### config.mk
export PLATFORM = asap7
export DESIGN_NAME = simmem_ideal_mem_flat
export DESIGN_NICKNAME = d
export VERILOG_FILES = /design/src/rtl/simmem_pkg.sv /design/src/rtl/simmem_ideal_mem_if.sv /design/src/rtl/simmem_ideal_mem.sv /design/src/flat_wrapper.sv
export SDC_FILE = /design/constraint.sdc
export NUM_CORES = 1
export LEC_CHECK = 0
export ABC_AREA = 1
export BUFFER_PORTS_ARGS = -buffer_cell BUFx4_ASAP7_75t_R
export CAP_MARGIN = 20
export CORE_UTILIZATION = 50
export CORNER = TC
export CTS_CLUSTER_DIAMETER = 50
export DETAILED_ROUTE_END_ITERATION = 16
export GPL_ROUTABILITY_DRIVEN = 0
export PLACE_DENSITY_LB_ADDON = 0.12
export REMOVE_ABC_BUFFERS = 1
export SLEW_MARGIN = 5
export SYNTH_ARGS = -nofsm -noshare
export SYNTH_HDL_FRONTEND = slang
export SYNTH_SLANG_ARGS = --single-unit
export TNS_END_PERCENT = 50
### constraint.sdc
# times in ps, capacitances in fF
create_clock -name clk_i -period 420 [get_ports clk_i]
set_input_delay 42 -clock clk_i [delete_from_list [all_inputs] [get_ports clk_i]]
set_output_delay 42 -clock clk_i [all_outputs]
set_load 1 [all_outputs]
### src/rtl/simmem_pkg.sv
// Request/response types shared by the simulated memory controller and its ideal memory stand-in.
package simmem_pkg;

    localparam int unsigned IdWidth           = 4;
    localparam int unsigned AddrWidth         = 16;
    localparam int unsigned DataWidth         = 32;
    localparam int unsigned MaxRBurstLenWidth = 4;
    localparam int unsigned MaxWBurstLenWidth = 4;
    localparam int unsigned MaxRBurstLen      = 15;
    localparam int unsigned MaxWBurstLen      = 15;

    typedef struct packed {
        logic [IdWidth-1:0]           id;
        logic [AddrWidth-1:0]         addr;
        logic [MaxRBurstLenWidth-1:0] burst_len;
    } raddr_t;

    typedef struct packed {
        logic [IdWidth-1:0]           id;
        logic [AddrWidth-1:0]         addr;
        logic [MaxWBurstLenWidth-1:0] burst_len;
    } waddr_t;

    typedef struct packed {
        logic [DataWidth-1:0] data;
        logic                 last;
    } wdata_t;

    typedef struct packed {
        logic [IdWidth-1:0]   id;
        logic [DataWidth-1:0] data;
        logic                 last;
    } rdata_t;

    typedef struct packed {
        logic [IdWidth-1:0] id;
        logic [1:0]         resp;
    } wresp_t;

endpackage

### src/rtl/simmem_ideal_mem_if.sv
// Bus bundle between the memory controller (master) and the ideal memory responder (slave).
interface simmem_ideal_mem_if;

    logic                  raddr_valid_i;
    logic                  raddr_ready_o;
    simmem_pkg::raddr_t    raddr_i;
    logic                  waddr_valid_i;
    logic                  waddr_ready_o;
    simmem_pkg::waddr_t    waddr_i;
    logic                  wdata_valid_i;
    logic                  wdata_ready_o;
    simmem_pkg::wdata_t    wdata_i;
    logic                  rdata_valid_o;
    logic                  rdata_ready_i;
    simmem_pkg::rdata_t    rdata_o;
    logic                  wresp_valid_o;
    logic                  wresp_ready_i;
    simmem_pkg::wresp_t    wresp_o;

    modport master (
        output raddr_valid_i, raddr_i, waddr_valid_i, waddr_i, wdata_valid_i, wdata_i,
               rdata_ready_i, wresp_ready_i,
        input  raddr_ready_o, waddr_ready_o, wdata_ready_o, rdata_valid_o, rdata_o,
               wresp_valid_o, wresp_o
    );

    modport slave (
        input  raddr_valid_i, raddr_i, waddr_valid_i, waddr_i, wdata_valid_i, wdata_i,
               rdata_ready_i, wresp_ready_i,
        output raddr_ready_o, waddr_ready_o, wdata_ready_o, rdata_valid_o, rdata_o,
               wresp_valid_o, wresp_o
    );

endinterface

### src/rtl/simmem_ideal_mem.sv
// Fixed-latency ideal memory: in-order read bursts and write responses after RespLatency idle cycles.
// Define SIMMEM_IDEAL_MEM_ASSERT_EN to compile in the input-protocol checker.

module simmem_ideal_mem_fifo #(
    parameter int unsigned Depth = 4,
    parameter int unsigned Width = 8
) (
    input  logic             clk_i,
    input  logic             rst_ni,
    input  logic             push_i,
    input  logic [Width-1:0] data_i,
    input  logic             pop_i,
    output logic [Width-1:0] data_o,
    output logic             full_o,
    output logic             empty_o
);
    localparam int unsigned PtrW = $clog2(Depth);

    logic [PtrW:0]      wptr_r;
    logic [PtrW:0]      rptr_r;
    logic [Width-1:0]   mem_r [Depth];
    logic               push_ok_s;
    logic               pop_ok_s;

    assign full_o    = (wptr_r[PtrW] != rptr_r[PtrW]) && (wptr_r[PtrW-1:0] == rptr_r[PtrW-1:0]);
    assign empty_o   = (wptr_r == rptr_r);
    assign push_ok_s = push_i && !full_o;
    assign pop_ok_s  = pop_i && !empty_o;
    assign data_o    = mem_r[rptr_r[PtrW-1:0]];

    // Pointer update; the extra wrap bit separates full from empty.
    always_ff @(posedge clk_i) begin
        if (!rst_ni) begin
            wptr_r <= '0;
            rptr_r <= '0;
        end else begin
            if (push_ok_s) begin
                wptr_r <= wptr_r + (PtrW+1)'(1);
            end
            if (pop_ok_s) begin
                rptr_r <= rptr_r + (PtrW+1)'(1);
            end
        end
    end

    // Entry storage; contents are meaningless while the entry is not occupied.
    always_ff @(posedge clk_i) begin
        if (push_ok_s) begin
            mem_r[wptr_r[PtrW-1:0]] <= data_i;
        end
    end
endmodule

`ifdef SIMMEM_IDEAL_MEM_ASSERT_EN
module simmem_ideal_mem_sva (
    input logic               clk_i,
    input logic               rst_ni,
    input logic               raddr_valid_i,
    input logic               raddr_ready_o,
    input simmem_pkg::raddr_t raddr_i,
    input logic               waddr_valid_i,
    input logic               waddr_ready_o,
    input simmem_pkg::waddr_t waddr_i,
    input logic               wdata_valid_i,
    input logic               wdata_ready_o,
    input simmem_pkg::wdata_t wdata_i,
    input logic               w_final_beat_s
);
    raddr_hold_a: assert property (@(posedge clk_i) disable iff (!rst_ni)
        (raddr_valid_i && !raddr_ready_o) |=> (raddr_valid_i && $stable(raddr_i)));
    waddr_hold_a: assert property (@(posedge clk_i) disable iff (!rst_ni)
        (waddr_valid_i && !waddr_ready_o) |=> (waddr_valid_i && $stable(waddr_i)));
    wdata_hold_a: assert property (@(posedge clk_i) disable iff (!rst_ni)
        (wdata_valid_i && !wdata_ready_o) |=> (wdata_valid_i && $stable(wdata_i)));
    rlen_max_a: assert property (@(posedge clk_i) disable iff (!rst_ni)
        raddr_valid_i |-> (32'(raddr_i.burst_len) <= 32'(simmem_pkg::MaxRBurstLen)));
    wlen_max_a: assert property (@(posedge clk_i) disable iff (!rst_ni)
        waddr_valid_i |-> (32'(waddr_i.burst_len) <= 32'(simmem_pkg::MaxWBurstLen)));
    wlast_a: assert property (@(posedge clk_i) disable iff (!rst_ni)
        (wdata_valid_i && wdata_ready_o) |-> (wdata_i.last == w_final_beat_s));
endmodule
`endif

module simmem_ideal_mem #(
    parameter int unsigned ReadQueueDepth  = 4,
    parameter int unsigned WriteQueueDepth = 4,
    parameter int unsigned RespLatency     = 3
) (
    input logic                clk_i,
    input logic                rst_ni,
    simmem_ideal_mem_if.slave  bus
);
    import simmem_pkg::*;

    localparam int unsigned RBW  = MaxRBurstLenWidth;
    localparam int unsigned WBW  = MaxWBurstLenWidth;
    localparam int unsigned LatW = (RespLatency == 0) ? 1 : $clog2(RespLatency + 1);
    localparam logic [LatW-1:0] LatLoad = LatW'(RespLatency);

    typedef struct packed {
        logic [IdWidth-1:0] id;
        logic [RBW-1:0]     len;
    } rq_entry_t;

    typedef struct packed {
        logic [IdWidth-1:0] id;
        logic [WBW-1:0]     len;
    } wq_entry_t;

    typedef enum logic [1:0] {R_IDLE = 2'd0, R_WAIT = 2'd1, R_BURST = 2'd2} r_state_t;
    typedef enum logic [1:0] {W_IDLE = 2'd0, W_DATA = 2'd1, W_WAIT = 2'd2, W_RESP = 2'd3} w_state_t;

    // Read path state
    r_state_t           r_state_r, r_state_next_s;
    logic [IdWidth-1:0] r_id_r, r_id_next_s;
    logic [RBW-1:0]     r_len_r, r_len_next_s;
    logic [RBW-1:0]     r_beat_r, r_beat_next_s;
    logic [LatW-1:0]    r_lat_r, r_lat_next_s;
    logic               r_pop_s, r_full_s, r_empty_s, rdata_hs_s;
    rq_entry_t          r_head_s, r_push_data_s;
    logic               rdata_valid_r, rdata_valid_next_s;
    rdata_t             rdata_r, rdata_next_s;

    // Write path state
    w_state_t           w_state_r, w_state_next_s;
    logic [IdWidth-1:0] w_id_r, w_id_next_s;
    logic [WBW-1:0]     w_len_r, w_len_next_s;
    logic [WBW-1:0]     w_beat_r, w_beat_next_s;
    logic [LatW-1:0]    w_lat_r, w_lat_next_s;
    logic               w_pop_s, w_full_s, w_empty_s, wdata_hs_s, wresp_hs_s;
    wq_entry_t          w_head_s, w_push_data_s;
    logic               wdata_ready_r, wdata_ready_next_s;
    logic               wresp_valid_r, wresp_valid_next_s;
    wresp_t             wresp_r, wresp_next_s;

    logic               unused_s;

    assign r_push_data_s = '{id: bus.raddr_i.id, len: bus.raddr_i.burst_len};
    assign w_push_data_s = '{id: bus.waddr_i.id, len: bus.waddr_i.burst_len};

    simmem_ideal_mem_fifo #(.Depth(ReadQueueDepth), .Width($bits(rq_entry_t))) u_read_fifo (
        .clk_i   (clk_i),
        .rst_ni  (rst_ni),
        .push_i  (bus.raddr_valid_i),
        .data_i  (r_push_data_s),
        .pop_i   (r_pop_s),
        .data_o  (r_head_s),
        .full_o  (r_full_s),
        .empty_o (r_empty_s)
    );

    simmem_ideal_mem_fifo #(.Depth(WriteQueueDepth), .Width($bits(wq_entry_t))) u_write_fifo (
        .clk_i   (clk_i),
        .rst_ni  (rst_ni),
        .push_i  (bus.waddr_valid_i),
        .data_i  (w_push_data_s),
        .pop_i   (w_pop_s),
        .data_o  (w_head_s),
        .full_o  (w_full_s),
        .empty_o (w_empty_s)
    );

    assign bus.raddr_ready_o = !r_full_s;
    assign bus.waddr_ready_o = !w_full_s;
    assign bus.rdata_valid_o = rdata_valid_r;
    assign bus.rdata_o       = rdata_r;
    assign bus.wdata_ready_o = wdata_ready_r;
    assign bus.wresp_valid_o = wresp_valid_r;
    assign bus.wresp_o       = wresp_r;

    assign rdata_hs_s = rdata_valid_r && bus.rdata_ready_i;
    assign wdata_hs_s = wdata_ready_r && bus.wdata_valid_i;
    assign wresp_hs_s = wresp_valid_r && bus.wresp_ready_i;
    assign unused_s   = ^{bus.raddr_i.addr, bus.waddr_i.addr, bus.wdata_i};

    // Read FSM state and active-request registers.
    always_ff @(posedge clk_i) begin
        if (!rst_ni) begin
            r_state_r <= R_IDLE;
            r_id_r    <= '0;
            r_len_r   <= '0;
            r_beat_r  <= '0;
            r_lat_r   <= '0;
        end else begin
            r_state_r <= r_state_next_s;
            r_id_r    <= r_id_next_s;
            r_len_r   <= r_len_next_s;
            r_beat_r  <= r_beat_next_s;
            r_lat_r   <= r_lat_next_s;
        end
    end

    // Read FSM next state; WAIT leaves when the counter is about to hit zero.
    always_comb begin
        r_state_next_s = r_state_r;
        r_pop_s        = 1'b0;
        r_id_next_s    = r_id_r;
        r_len_next_s   = r_len_r;
        r_beat_next_s  = r_beat_r;
        r_lat_next_s   = r_lat_r;
        case (r_state_r)
            R_IDLE: begin
                if (!r_empty_s) begin
                    r_pop_s        = 1'b1;
                    r_id_next_s    = r_head_s.id;
                    r_len_next_s   = r_head_s.len;
                    r_beat_next_s  = '0;
                    r_lat_next_s   = LatLoad;
                    r_state_next_s = (RespLatency == 0) ? R_BURST : R_WAIT;
                end else begin
                    r_state_next_s = R_IDLE;
                end
            end
            R_WAIT: begin
                r_lat_next_s = r_lat_r - LatW'(1);
                if (r_lat_r <= LatW'(1)) begin
                    r_state_next_s = R_BURST;
                end else begin
                    r_state_next_s = R_WAIT;
                end
            end
            R_BURST: begin
                if (rdata_hs_s && (r_beat_r == r_len_r)) begin
                    r_state_next_s = R_IDLE;
                end else if (rdata_hs_s) begin
                    r_beat_next_s = r_beat_r + RBW'(1);
                end else begin
                    r_state_next_s = R_BURST;
                end
            end
            default: r_state_next_s = R_IDLE;
        endcase
    end

    // Read output values for the next cycle, derived from the next active registers.
    always_comb begin
        rdata_next_s       = '0;
        rdata_valid_next_s = (r_state_next_s == R_BURST);
        if (rdata_valid_next_s) begin
            rdata_next_s.id   = r_id_next_s;
            rdata_next_s.last = (r_beat_next_s == r_len_next_s);
        end else begin
            rdata_next_s = '0;
        end
    end

    // Write FSM state and active-request registers.
    always_ff @(posedge clk_i) begin
        if (!rst_ni) begin
            w_state_r <= W_IDLE;
            w_id_r    <= '0;
            w_len_r   <= '0;
            w_beat_r  <= '0;
            w_lat_r   <= '0;
        end else begin
            w_state_r <= w_state_next_s;
            w_id_r    <= w_id_next_s;
            w_len_r   <= w_len_next_s;
            w_beat_r  <= w_beat_next_s;
            w_lat_r   <= w_lat_next_s;
        end
    end

    // Write FSM next state; data is only accepted once its address is active.
    always_comb begin
        w_state_next_s = w_state_r;
        w_pop_s        = 1'b0;
        w_id_next_s    = w_id_r;
        w_len_next_s   = w_len_r;
        w_beat_next_s  = w_beat_r;
        w_lat_next_s   = w_lat_r;
        case (w_state_r)
            W_IDLE: begin
                if (!w_empty_s) begin
                    w_pop_s        = 1'b1;
                    w_id_next_s    = w_head_s.id;
                    w_len_next_s   = w_head_s.len;
                    w_beat_next_s  = '0;
                    w_state_next_s = W_DATA;
                end else begin
                    w_state_next_s = W_IDLE;
                end
            end
            W_DATA: begin
                if (wdata_hs_s && (w_beat_r == w_len_r)) begin
                    w_lat_next_s   = LatLoad;
                    w_state_next_s = (RespLatency == 0) ? W_RESP : W_WAIT;
                end else if (wdata_hs_s) begin
                    w_beat_next_s = w_beat_r + WBW'(1);
                end else begin
                    w_state_next_s = W_DATA;
                end
            end
            W_WAIT: begin
                w_lat_next_s = w_lat_r - LatW'(1);
                if (w_lat_r <= LatW'(1)) begin
                    w_state_next_s = W_RESP;
                end else begin
                    w_state_next_s = W_WAIT;
                end
            end
            W_RESP: begin
                if (wresp_hs_s) begin
                    w_state_next_s = W_IDLE;
                end else begin
                    w_state_next_s = W_RESP;
                end
            end
            default: w_state_next_s = W_IDLE;
        endcase
    end

    // Write output values for the next cycle.
    always_comb begin
        wresp_next_s       = '0;
        wdata_ready_next_s = (w_state_next_s == W_DATA);
        wresp_valid_next_s = (w_state_next_s == W_RESP);
        if (wresp_valid_next_s) begin
            wresp_next_s.id = w_id_next_s;
        end else begin
            wresp_next_s = '0;
        end
    end

    // Registered handshake outputs for both paths.
    always_ff @(posedge clk_i) begin
        if (!rst_ni) begin
            rdata_valid_r <= 1'b0;
            rdata_r       <= '0;
            wdata_ready_r <= 1'b0;
            wresp_valid_r <= 1'b0;
            wresp_r       <= '0;
        end else begin
            rdata_valid_r <= rdata_valid_next_s;
            rdata_r       <= rdata_next_s;
            wdata_ready_r <= wdata_ready_next_s;
            wresp_valid_r <= wresp_valid_next_s;
            wresp_r       <= wresp_next_s;
        end
    end

`ifdef SIMMEM_IDEAL_MEM_ASSERT_EN
    simmem_ideal_mem_sva u_sva (
        .clk_i          (clk_i),
        .rst_ni         (rst_ni),
        .raddr_valid_i  (bus.raddr_valid_i),
        .raddr_ready_o  (bus.raddr_ready_o),
        .raddr_i        (bus.raddr_i),
        .waddr_valid_i  (bus.waddr_valid_i),
        .waddr_ready_o  (bus.waddr_ready_o),
        .waddr_i        (bus.waddr_i),
        .wdata_valid_i  (bus.wdata_valid_i),
        .wdata_ready_o  (bus.wdata_ready_o),
        .wdata_i        (bus.wdata_i),
        .w_final_beat_s (w_beat_r == w_len_r)
    );
`else
    // Protocol checker not compiled into this build.
`endif
endmodule

### src/flat_wrapper.sv
// flat-port wrapper written by rule: the top's interface ports become plain ports
module simmem_ideal_mem_flat import simmem_pkg::*;
#(
    parameter int unsigned ReadQueueDepth  = 4,
    parameter int unsigned WriteQueueDepth = 4,
    parameter int unsigned RespLatency     = 3
)
  (clk_i, rst_ni, bus_raddr_valid_i, bus_raddr_i, bus_waddr_valid_i, bus_waddr_i, bus_wdata_valid_i, bus_wdata_i, bus_rdata_ready_i, bus_wresp_ready_i, bus_raddr_ready_o, bus_waddr_ready_o, bus_wdata_ready_o, bus_rdata_valid_o, bus_rdata_o, bus_wresp_valid_o, bus_wresp_o);
  simmem_ideal_mem_if bus_i ();
  input logic clk_i;
  input logic rst_ni;
  input wire logic [$bits(bus_i.raddr_valid_i)-1:0] bus_raddr_valid_i;
  input wire logic [$bits(bus_i.raddr_i)-1:0] bus_raddr_i;
  input wire logic [$bits(bus_i.waddr_valid_i)-1:0] bus_waddr_valid_i;
  input wire logic [$bits(bus_i.waddr_i)-1:0] bus_waddr_i;
  input wire logic [$bits(bus_i.wdata_valid_i)-1:0] bus_wdata_valid_i;
  input wire logic [$bits(bus_i.wdata_i)-1:0] bus_wdata_i;
  input wire logic [$bits(bus_i.rdata_ready_i)-1:0] bus_rdata_ready_i;
  input wire logic [$bits(bus_i.wresp_ready_i)-1:0] bus_wresp_ready_i;
  output wire logic [$bits(bus_i.raddr_ready_o)-1:0] bus_raddr_ready_o;
  output wire logic [$bits(bus_i.waddr_ready_o)-1:0] bus_waddr_ready_o;
  output wire logic [$bits(bus_i.wdata_ready_o)-1:0] bus_wdata_ready_o;
  output wire logic [$bits(bus_i.rdata_valid_o)-1:0] bus_rdata_valid_o;
  output wire logic [$bits(bus_i.rdata_o)-1:0] bus_rdata_o;
  output wire logic [$bits(bus_i.wresp_valid_o)-1:0] bus_wresp_valid_o;
  output wire logic [$bits(bus_i.wresp_o)-1:0] bus_wresp_o;
  assign bus_i.raddr_valid_i = bus_raddr_valid_i;
  assign bus_i.raddr_i = bus_raddr_i;
  assign bus_i.waddr_valid_i = bus_waddr_valid_i;
  assign bus_i.waddr_i = bus_waddr_i;
  assign bus_i.wdata_valid_i = bus_wdata_valid_i;
  assign bus_i.wdata_i = bus_wdata_i;
  assign bus_i.rdata_ready_i = bus_rdata_ready_i;
  assign bus_i.wresp_ready_i = bus_wresp_ready_i;
  assign bus_raddr_ready_o = bus_i.raddr_ready_o;
  assign bus_waddr_ready_o = bus_i.waddr_ready_o;
  assign bus_wdata_ready_o = bus_i.wdata_ready_o;
  assign bus_rdata_valid_o = bus_i.rdata_valid_o;
  assign bus_rdata_o = bus_i.rdata_o;
  assign bus_wresp_valid_o = bus_i.wresp_valid_o;
  assign bus_wresp_o = bus_i.wresp_o;
  simmem_ideal_mem #(.ReadQueueDepth(ReadQueueDepth), .WriteQueueDepth(WriteQueueDepth), .RespLatency(RespLatency)) u_core (.clk_i(clk_i), .rst_ni(rst_ni), .bus(bus_i));
endmodule
==> qor.csv, run 1 <==
stage,metric,value,unit
finish,post-route cell area,96.46,sq um
route,DRT Wirelength,1383,microns
finish,area grow syn2layout,12.31,%
route,1st-iter DRT viols,135,
global_route,Tot GR Track Use,7.637,%
place,Area after DPL,88.94,sq um
global_route,largest net degree at the start of global routing,28,
critical_path,"Critical Path, Cell by Cell",XOR2x2 -> NOR2x2 -> AOI21x1 -> INVx2 -> OAI21x1 -> NAND2x2 -> OR3x1 -> AOI21x1,
place,DP Cell Count,776,
critical_path,critical path arrival,405,ps
yosys,ys flop type,DFFHQNx1,
clock_network,Worst-Skew Late Latency,84,ps
timing,TNS Setup,0,ps
clock_network,cts bufs inserted,17,
floorplan,die outline area,228.2,sq um
critical_path,Worst Reg-to-Reg Cells,8,
timing,Slew @ Worst Pin,161.6,ps
power_and_ir_drop,Internal,1.102,mW
yosys,async set-reset flop share out of synthesis,0,%
global_route,global route overflow,0,
critical_path,RR Endpoint,u_core.w_beat_r[2],
finish,Fill cells,884,
critical_path,"CP delay by family, top",compound AO/OA/AOI/OAI gates,
floorplan,Initial Util,50.71,%
clock_network,"Reg clk slew, reported paths",15,ps
clock_network,clock tree buffer depth,2,
timing,final period utilization,80.83,%
timing,worst setup margin,80.53,ps
floorplan,core area,169.4,sq um
worst_hold_path,Hold Path Stages,3,
power_and_ir_drop,Sw Ratio,32.47,%
finish,Final #Nets,804,
critical_path,Reg2Reg Setup Slack,81,ps
yosys,cell area after synthesis,85.89,sq um
timing,unrepaired setup endpoints after global routing,false,
clock_network,H-Tree Depth,4,
finish,Post-Route Utilization,56.96,%
timing,"Setup violations, final",0,
yosys,sequential area share after synthesis,41.76,%
route,DRC viols,0,
clock_network,clock root buffer,BUFx4,
critical_path,CP bufs+invs,1,
finish,post-route insts no fill,825,
power_and_ir_drop,sequential share of power,37.5,%
yosys,Ys Warns,1,
critical_path,CP required,485,ps
route,routed wire length per instance,1.676,microns
place,post-placement worst setup slack,82.26,ps
timing,hold slack final,6.670,ps
power_and_ir_drop,combinational share of power,35.4,%
critical_path,Setup CP Type,register to register,
timing,Final Critical Period,339.5,ps
worst_hold_path,HP Class,input pin to register,
clock_network,TritonCTS clock tree,built,
floorplan,die extent in y,15.11,microns
yosys,Post-Synthesis Cells,670,
floorplan,Row Count,48,
power_and_ir_drop,switching pwr,0.5299,mW
timing,fmax,2946,MHz
timing,Final Hold Vio Count,0,
clock_network,TritonCTS Sinks,123,
route,Antenna Nets Post-Route,0,
route,drt pass-1 iters,3,
critical_path,crit start category,register,
route,via-per-instance ratio,6.362,
global_route,first-pass GRT wire length,2244,microns
critical_path,CP Capture Type,register,
flow_run,MaxCap Viol Count,0,
critical_path,Crit Path Max Fanout,13,
floorplan,Die W,15.11,microns
worst_hold_path,Hold EP,u_core.u_read_fifo.mem_r[0][6],
place,post-DP HPWL,960.5,microns
clock_network,"Setup Fix Bufs, Post-CTS",0,
place,IO Port Bufs,36,
timing,Clock Skew,5.517,ps
power_and_ir_drop,total power per unit cell area,16920,nW/um^2
power_and_ir_drop,peak supply drop,4.436,mV
yosys,Mean Syn Cell Area,0.1282,sq um
critical_path,Critical R2R Launch,u_core.u_write_fifo.wptr_r[1],
critical_path,Crit path largest cell delay,76,ps
critical_path,slowest CP cell,DFFHQNx1,
timing,"Slew Viols, Final",0,
finish,layout cell share with drive strength beyond 1,24.97,%
worst_hold_path,Hold Startpoint,bus_raddr_i[22],
timing,Slew Limit Headroom,49.49,%
power_and_ir_drop,Design Power,1.632,mW
critical_path,CP most frequent cell,AOI21x1,
power_and_ir_drop,power share of the clock group,27.1,%
global_route,via count of the first global-routing pass,5086,
yosys,"flops & latches, synth",123,
route,Via Count,5249,
critical_path,Critical Path Stages,8,
yosys,Synth cell types,35,
power_and_ir_drop,Pleak,82.32,nW
critical_path,CP Launch Point,u_core.u_write_fifo.wptr_r[1],
floorplan,Ports,136,
outcome,status,finished clean,
finish,# diodes,0,
[sequential cells by signal, summed over array words and instances, names as in the netlist, named ones only]
signal / cells
u_core.u_write_fifo.mem_r: 32
u_core.r_lat_r: 2
u_core.bus.wdata_ready_o: 1
u_core.bus.rdata_valid_o: 1
u_core.r_len_r: 4
u_core.w_beat_r: 4
u_core.r_beat_r: 4
u_core.w_state_r: 2
u_core.u_read_fifo.rptr_r: 3
u_core.r_id_r: 4
u_core.bus.wresp_valid_o: 1
u_core.bus.wresp_o: 4
u_core.u_read_fifo.wptr_r: 3
u_core.w_id_r: 4
u_core.w_lat_r: 2
u_core.u_write_fifo.wptr_r: 3
u_core.w_len_r: 4
u_core.r_state_r: 1
u_core.bus.rdata_o: 5
u_core.u_read_fifo.mem_r: 32
u_core.u_write_fifo.rptr_r: 3
[placed cells by master, fill, tap and decap left out, types with 2 or more instances in the layout]
master	n
OR3x1	14
BUFx10	20
NAND2x1	70
AOI21x1	23
OA21x2	25
NOR2x2	6
BUFx24	3
XOR2x2	13
XNOR2x2	7
NAND3x1	2
INVx5	2
OAI21x1	18
AO32x1	5
INVx1	53
BUFx4f	4
BUFx4	37
INVx3	4
DFFHQNx1	123
OA221x2	3
AND2x2	22
TIELOx1	34
INVx2	3
NAND2x2	4
OA211x2	4
AND3x1	18
NOR2x1	79
AO21x1	103
BUFx2	17
BUFx3	4
[worst min-delay path: stages]
cell	delay (ps)
BUFx2	15
BUFx4	26
AO21x1	21
[per-layer routing]
layer,track usage [%],wire [microns]
M7,0,0
M6,0,0
M5,2.579,52
M4,3.119,90
M3,14.20,625
M2,17.55,615
[power by group through the flow]
stage          logic, mW  registers [mW]  clock network (mW)
3_5_place_dp       0.575           0.622                   0
5_1_grt            0.608           0.618               0.458
6_report           0.578           0.612               0.442
3_3_place_gp       0.571           0.622                   0
4_1_cts            0.580           0.612               0.447
2_1_floorplan      0.490           0.622                   0
[kinds of logic (layout without fill, tap and decap cells)]
family,count (synthesis),in the layout,synth area share [%]
xor gates and xnor gates,21,21,3.938
other,1,34,0.05093
DFF,123,123,41.76
and+or+nand+nor,219,219,23.27
buffers and inverters,122,148,9.353
AOI/OAI and AO/OA,184,184,21.63
[timing repair]
action / 4_1_cts / 5_1_grt
endpoints found under the hold margin: 64 / 1
hold buffers: 16 / 1
gates resized for setup: 0 / 0
[cell usage after synthesis (6+ instances only)]
master,count,area share (%)
AND2x2,22,2.2
AND3x1,18,1.8
AO21x1,103,10
AOI21x1,23,3.1
BUFx2,50,4.2
BUFx6f,8,1.4
DFFHQNx1,123,42
INVx1,53,2.7
NAND2x1,70,7.1
NOR2x1,79,8.0
NOR2x2,6,1.0
OA21x2,25,3.0
OAI21x1,18,2.4
OR3x1,14,1.4
XNOR2x2,7,1.3
XOR2x2,13,2.4
[how the worst max path moves through the flow]
stage | end | slack [ps]
after floorplan | u_core.bus.rdata_o[0] | 82
after global placement | u_core.w_beat_r[3] | 84
after detailed placement | u_core.w_beat_r[1] | 82
after CTS | u_core.w_beat_r[2] | 80
after global routing | u_core.w_beat_r[2] | 67
final | u_core.w_beat_r[2] | 81
[cell type report]
| class | count | area (sq um) | share of cell area [%] |
|---|---|---|---|
| multi-input cells | 424 | 41.95 | 43.49 |
| flip-flops and latches | 123 | 35.87 | 37.18 |
| clock buffers | 28 | 5.963 | 6.182 |
| repair buffers | 58 | 5.409 | 5.608 |
| well taps | 96 | 2.799 | 2.902 |
| inverters | 58 | 2.668 | 2.766 |
| tie cells | 34 | 1.487 | 1.542 |
| clock inverters | 4 | 0.3208 | 0.3325 |
Power figures use the tool's default switching activity.
==> run 2, diff against run 1 <==
==> constraint.sdc (replaced) <==
# times in ps, capacitances in fF
create_clock -name clk_i -period 330 [get_ports clk_i]
set_input_delay 33 -clock clk_i [delete_from_list [all_inputs] [get_ports clk_i]]
set_output_delay 33 -clock clk_i [all_outputs]
set_load 1 [all_outputs]
==> run 2 against run 1 <==
Effect of this change: routed wire length up 1.8%; clock power rose by 16%; cell count increased by 4.2%; worst setup slack worse by 61 ps; register-to-register slack lost 61 ps; maximum frequency up 9.5%; die area stayed put; worst hold slack improved by 4.1 ps; first-iteration DRC count down 12%; clock skew barely moved; count of clock-buffer cells in the layout rose by 2.
==> qor.csv, run 2 (synthesized netlist as in run 1, its figures left out) <==
stage,metric,value,unit
power_and_ir_drop,power share of the clock group,24.9,%
timing,unrepaired setup endpoints after global routing,false,
global_route,via count of the first global-routing pass,5339,
timing,TNS Setup,0,ps
route,1st-iter DRT viols,119,
power_and_ir_drop,Sw Ratio,32.76,%
route,DRT M2 WL,601,microns
timing,Final Critical Period,310.0,ps
route,M3 routed WL,644,microns
floorplan,core area,169.4,sq um
critical_path,critical path arrival,378,ps
clock_network,H-Tree Depth,4,
place,post-DP HPWL,1009,microns
route,Via Count,5486,
critical_path,Critical R2R Launch,u_core.u_read_fifo.wptr_r[0],
timing,final period utilization,93.95,%
worst_hold_path,Hold Path Stages,4,
finish,most frequent cells in the layout,"123 x DFFHQNx1, 103 x AO21x1, 79 x NOR2x1",
critical_path,Setup CP Type,register to register,
finish,post-route insts no fill,860,
critical_path,CP Capture Type,register,
worst_hold_path,Hold Startpoint,bus_wresp_ready_i,
outcome,status,finished clean,
finish,post-route cell area,98.68,sq um
floorplan,Ports,136,
finish,Final #Nets,840,
critical_path,CP required,398,ps
worst_hold_path,HP Class,input pin to register,
timing,Final Hold Vio Count,0,
timing,Slew @ Worst Pin,154.9,ps
clock_network,TritonCTS clock tree,built,
power_and_ir_drop,peak supply drop,4.904,mV
critical_path,crit start category,register,
place,Area after DPL,90.43,sq um
timing,fmax,3226,MHz
finish,area grow syn2layout,14.89,%
timing,"Setup violations, final",0,
clock_network,Worst-Skew Late Latency,84,ps
floorplan,Row Count,48,
clock_network,clock tree buffer depth,2,
worst_hold_path,Hold EP,u_core.bus.wresp_valid_o,
route,DRC viols,0,
critical_path,RR Endpoint,u_core.bus.rdata_o[0],
timing,Clock Skew,5.511,ps
route,highest metal used,M5,
finish,layout cell share with drive strength beyond 1,28.40,%
power_and_ir_drop,Pleak,85.03,nW
route,DRT Wirelength,1408,microns
global_route,largest net degree at the start of global routing,28,
clock_network,cts bufs inserted,17,
critical_path,Reg2Reg Setup Slack,20,ps
place,post-placement worst setup slack,16.73,ps
critical_path,Crit Path Max Fanout,11,
power_and_ir_drop,total power per unit cell area,20860,nW/um^2
route,via-per-instance ratio,6.379,
place,DP Cell Count,793,
critical_path,"CP delay by family, top",simple AND/OR/NAND/NOR gates,
flow_run,MaxCap Viol Count,0,
place,IO Port Bufs,36,
route,drt pass-1 iters,4,
finish,Post-Route Utilization,58.26,%
floorplan,Die W,15.11,microns
timing,hold slack final,10.81,ps
power_and_ir_drop,Internal,1.384,mW
critical_path,"Critical Path, Cell by Cell",XNOR2x2 -> NAND2x2 -> OAI21x1 -> NAND2x1 -> OAI21x1 -> INVx2 -> OAI21x1 -> NAND2x1 -> NAND2x1 -> NOR2x2,
finish,Fill cells,927,
global_route,first-pass GRT wire length,2369,microns
timing,"Slew Viols, Final",0,
timing,worst setup margin,19.98,ps
critical_path,slowest CP cell,DFFHQNx1,
power_and_ir_drop,combinational share of power,37.7,%
finish,# diodes,0,
floorplan,die outline area,228.2,sq um
clock_network,clock root buffer,BUFx4,
clock_network,"Reg clk slew, reported paths",14,ps
critical_path,CP Launch Point,u_core.u_read_fifo.wptr_r[0],
power_and_ir_drop,Design Power,2.058,mW
route,routed wire length per instance,1.637,microns
route,Antenna Nets Post-Route,0,
critical_path,Crit path largest cell delay,59,ps
global_route,Tot GR Track Use,7.960,%
power_and_ir_drop,switching pwr,0.6742,mW
critical_path,Worst Reg-to-Reg Cells,10,
power_and_ir_drop,sequential share of power,37.5,%
finish,"commonest non-fill, non-tap cell in the layout",DFFHQNx1,
floorplan,die extent in y,15.11,microns
global_route,global route overflow,0,
route,M4 wire length,111,microns
critical_path,CP bufs+invs,1,
floorplan,Initial Util,50.71,%
timing,Slew Limit Headroom,51.61,%
clock_network,TritonCTS Sinks,123,
-- run 2: cell types whose count changed in the layout (fill, tap and decap cells not counted) --
cell,change
INVx5,-1
INVx3,-2
BUFx24,-2
BUFx4f,+4
BUFx2,+19
BUFx3,+17
-- run 2: worst register-to-register path: cells and delay by family (launching register included) --
kind	cells	stage delay, ps
buffers and inverters	1	15
AO/OA/AOI/OAI	3	87
XOR/XNOR	1	44
flip-flops	1	59
AND/OR/NAND/NOR	5	92
-- run 2: worst max-delay path by stage --
stage / end / cells past startpoint
global route: u_core.bus.rdata_o[0] / 10
global placement: u_core.bus.rdata_o[0] / 10
CTS: u_core.bus.rdata_o[0] / 10
floorplan: u_core.bus.rdata_o[0] / 9
finish: u_core.bus.rdata_o[0] / 10
detailed placement: u_core.bus.rdata_o[0] / 10
-- run 2: layout make-up --
class                      count  area [sq um]  area share, %
clock buffer                  30         5.555          5.629
clock inverter                 1       0.07290        0.07388
inverter                      58         2.668          2.704
multi-input combinational    424         41.95          42.51
sequential                   123         35.87          36.35
tap                           96         2.799          2.837
tie                           34         1.487          1.507
timing repair buffer          94         8.281          8.392
-- run 2: what timing repair did --
| item | CTS | global route |
|---|---|---|
| setup buffers | 0 | 0 |
| resized for setup | 0 | 0 |
| endpoints found under the setup margin | 0 | 0 |
| hold endpoints to repair | 69 | 0 |
| hold buffers | 36 | 0 |
-- run 2: layer usage --
| metal | global-route usage, % | vias to the layer above |
|---|---|---|
| M7 | 0 | - |
| M6 | 0 | 0 |
| M5 | 2.976 | 0 |
| M4 | 3.084 | 63 |
| M3 | 14.67 | 242 |
| M2 | 18.38 | 2910 |
| M1 | - | 2271 |
-- run 2: power groups by stage --
stage,sequential [mW],clock [mW],combinational (mW)
3_3_place_gp,0.783,0,0.760
3_5_place_dp,0.785,0,0.767
6_report,0.771,0.512,0.775
4_1_cts,0.772,0.517,0.778
5_1_grt,0.779,0.532,0.816
2_1_floorplan,0.792,0,0.624
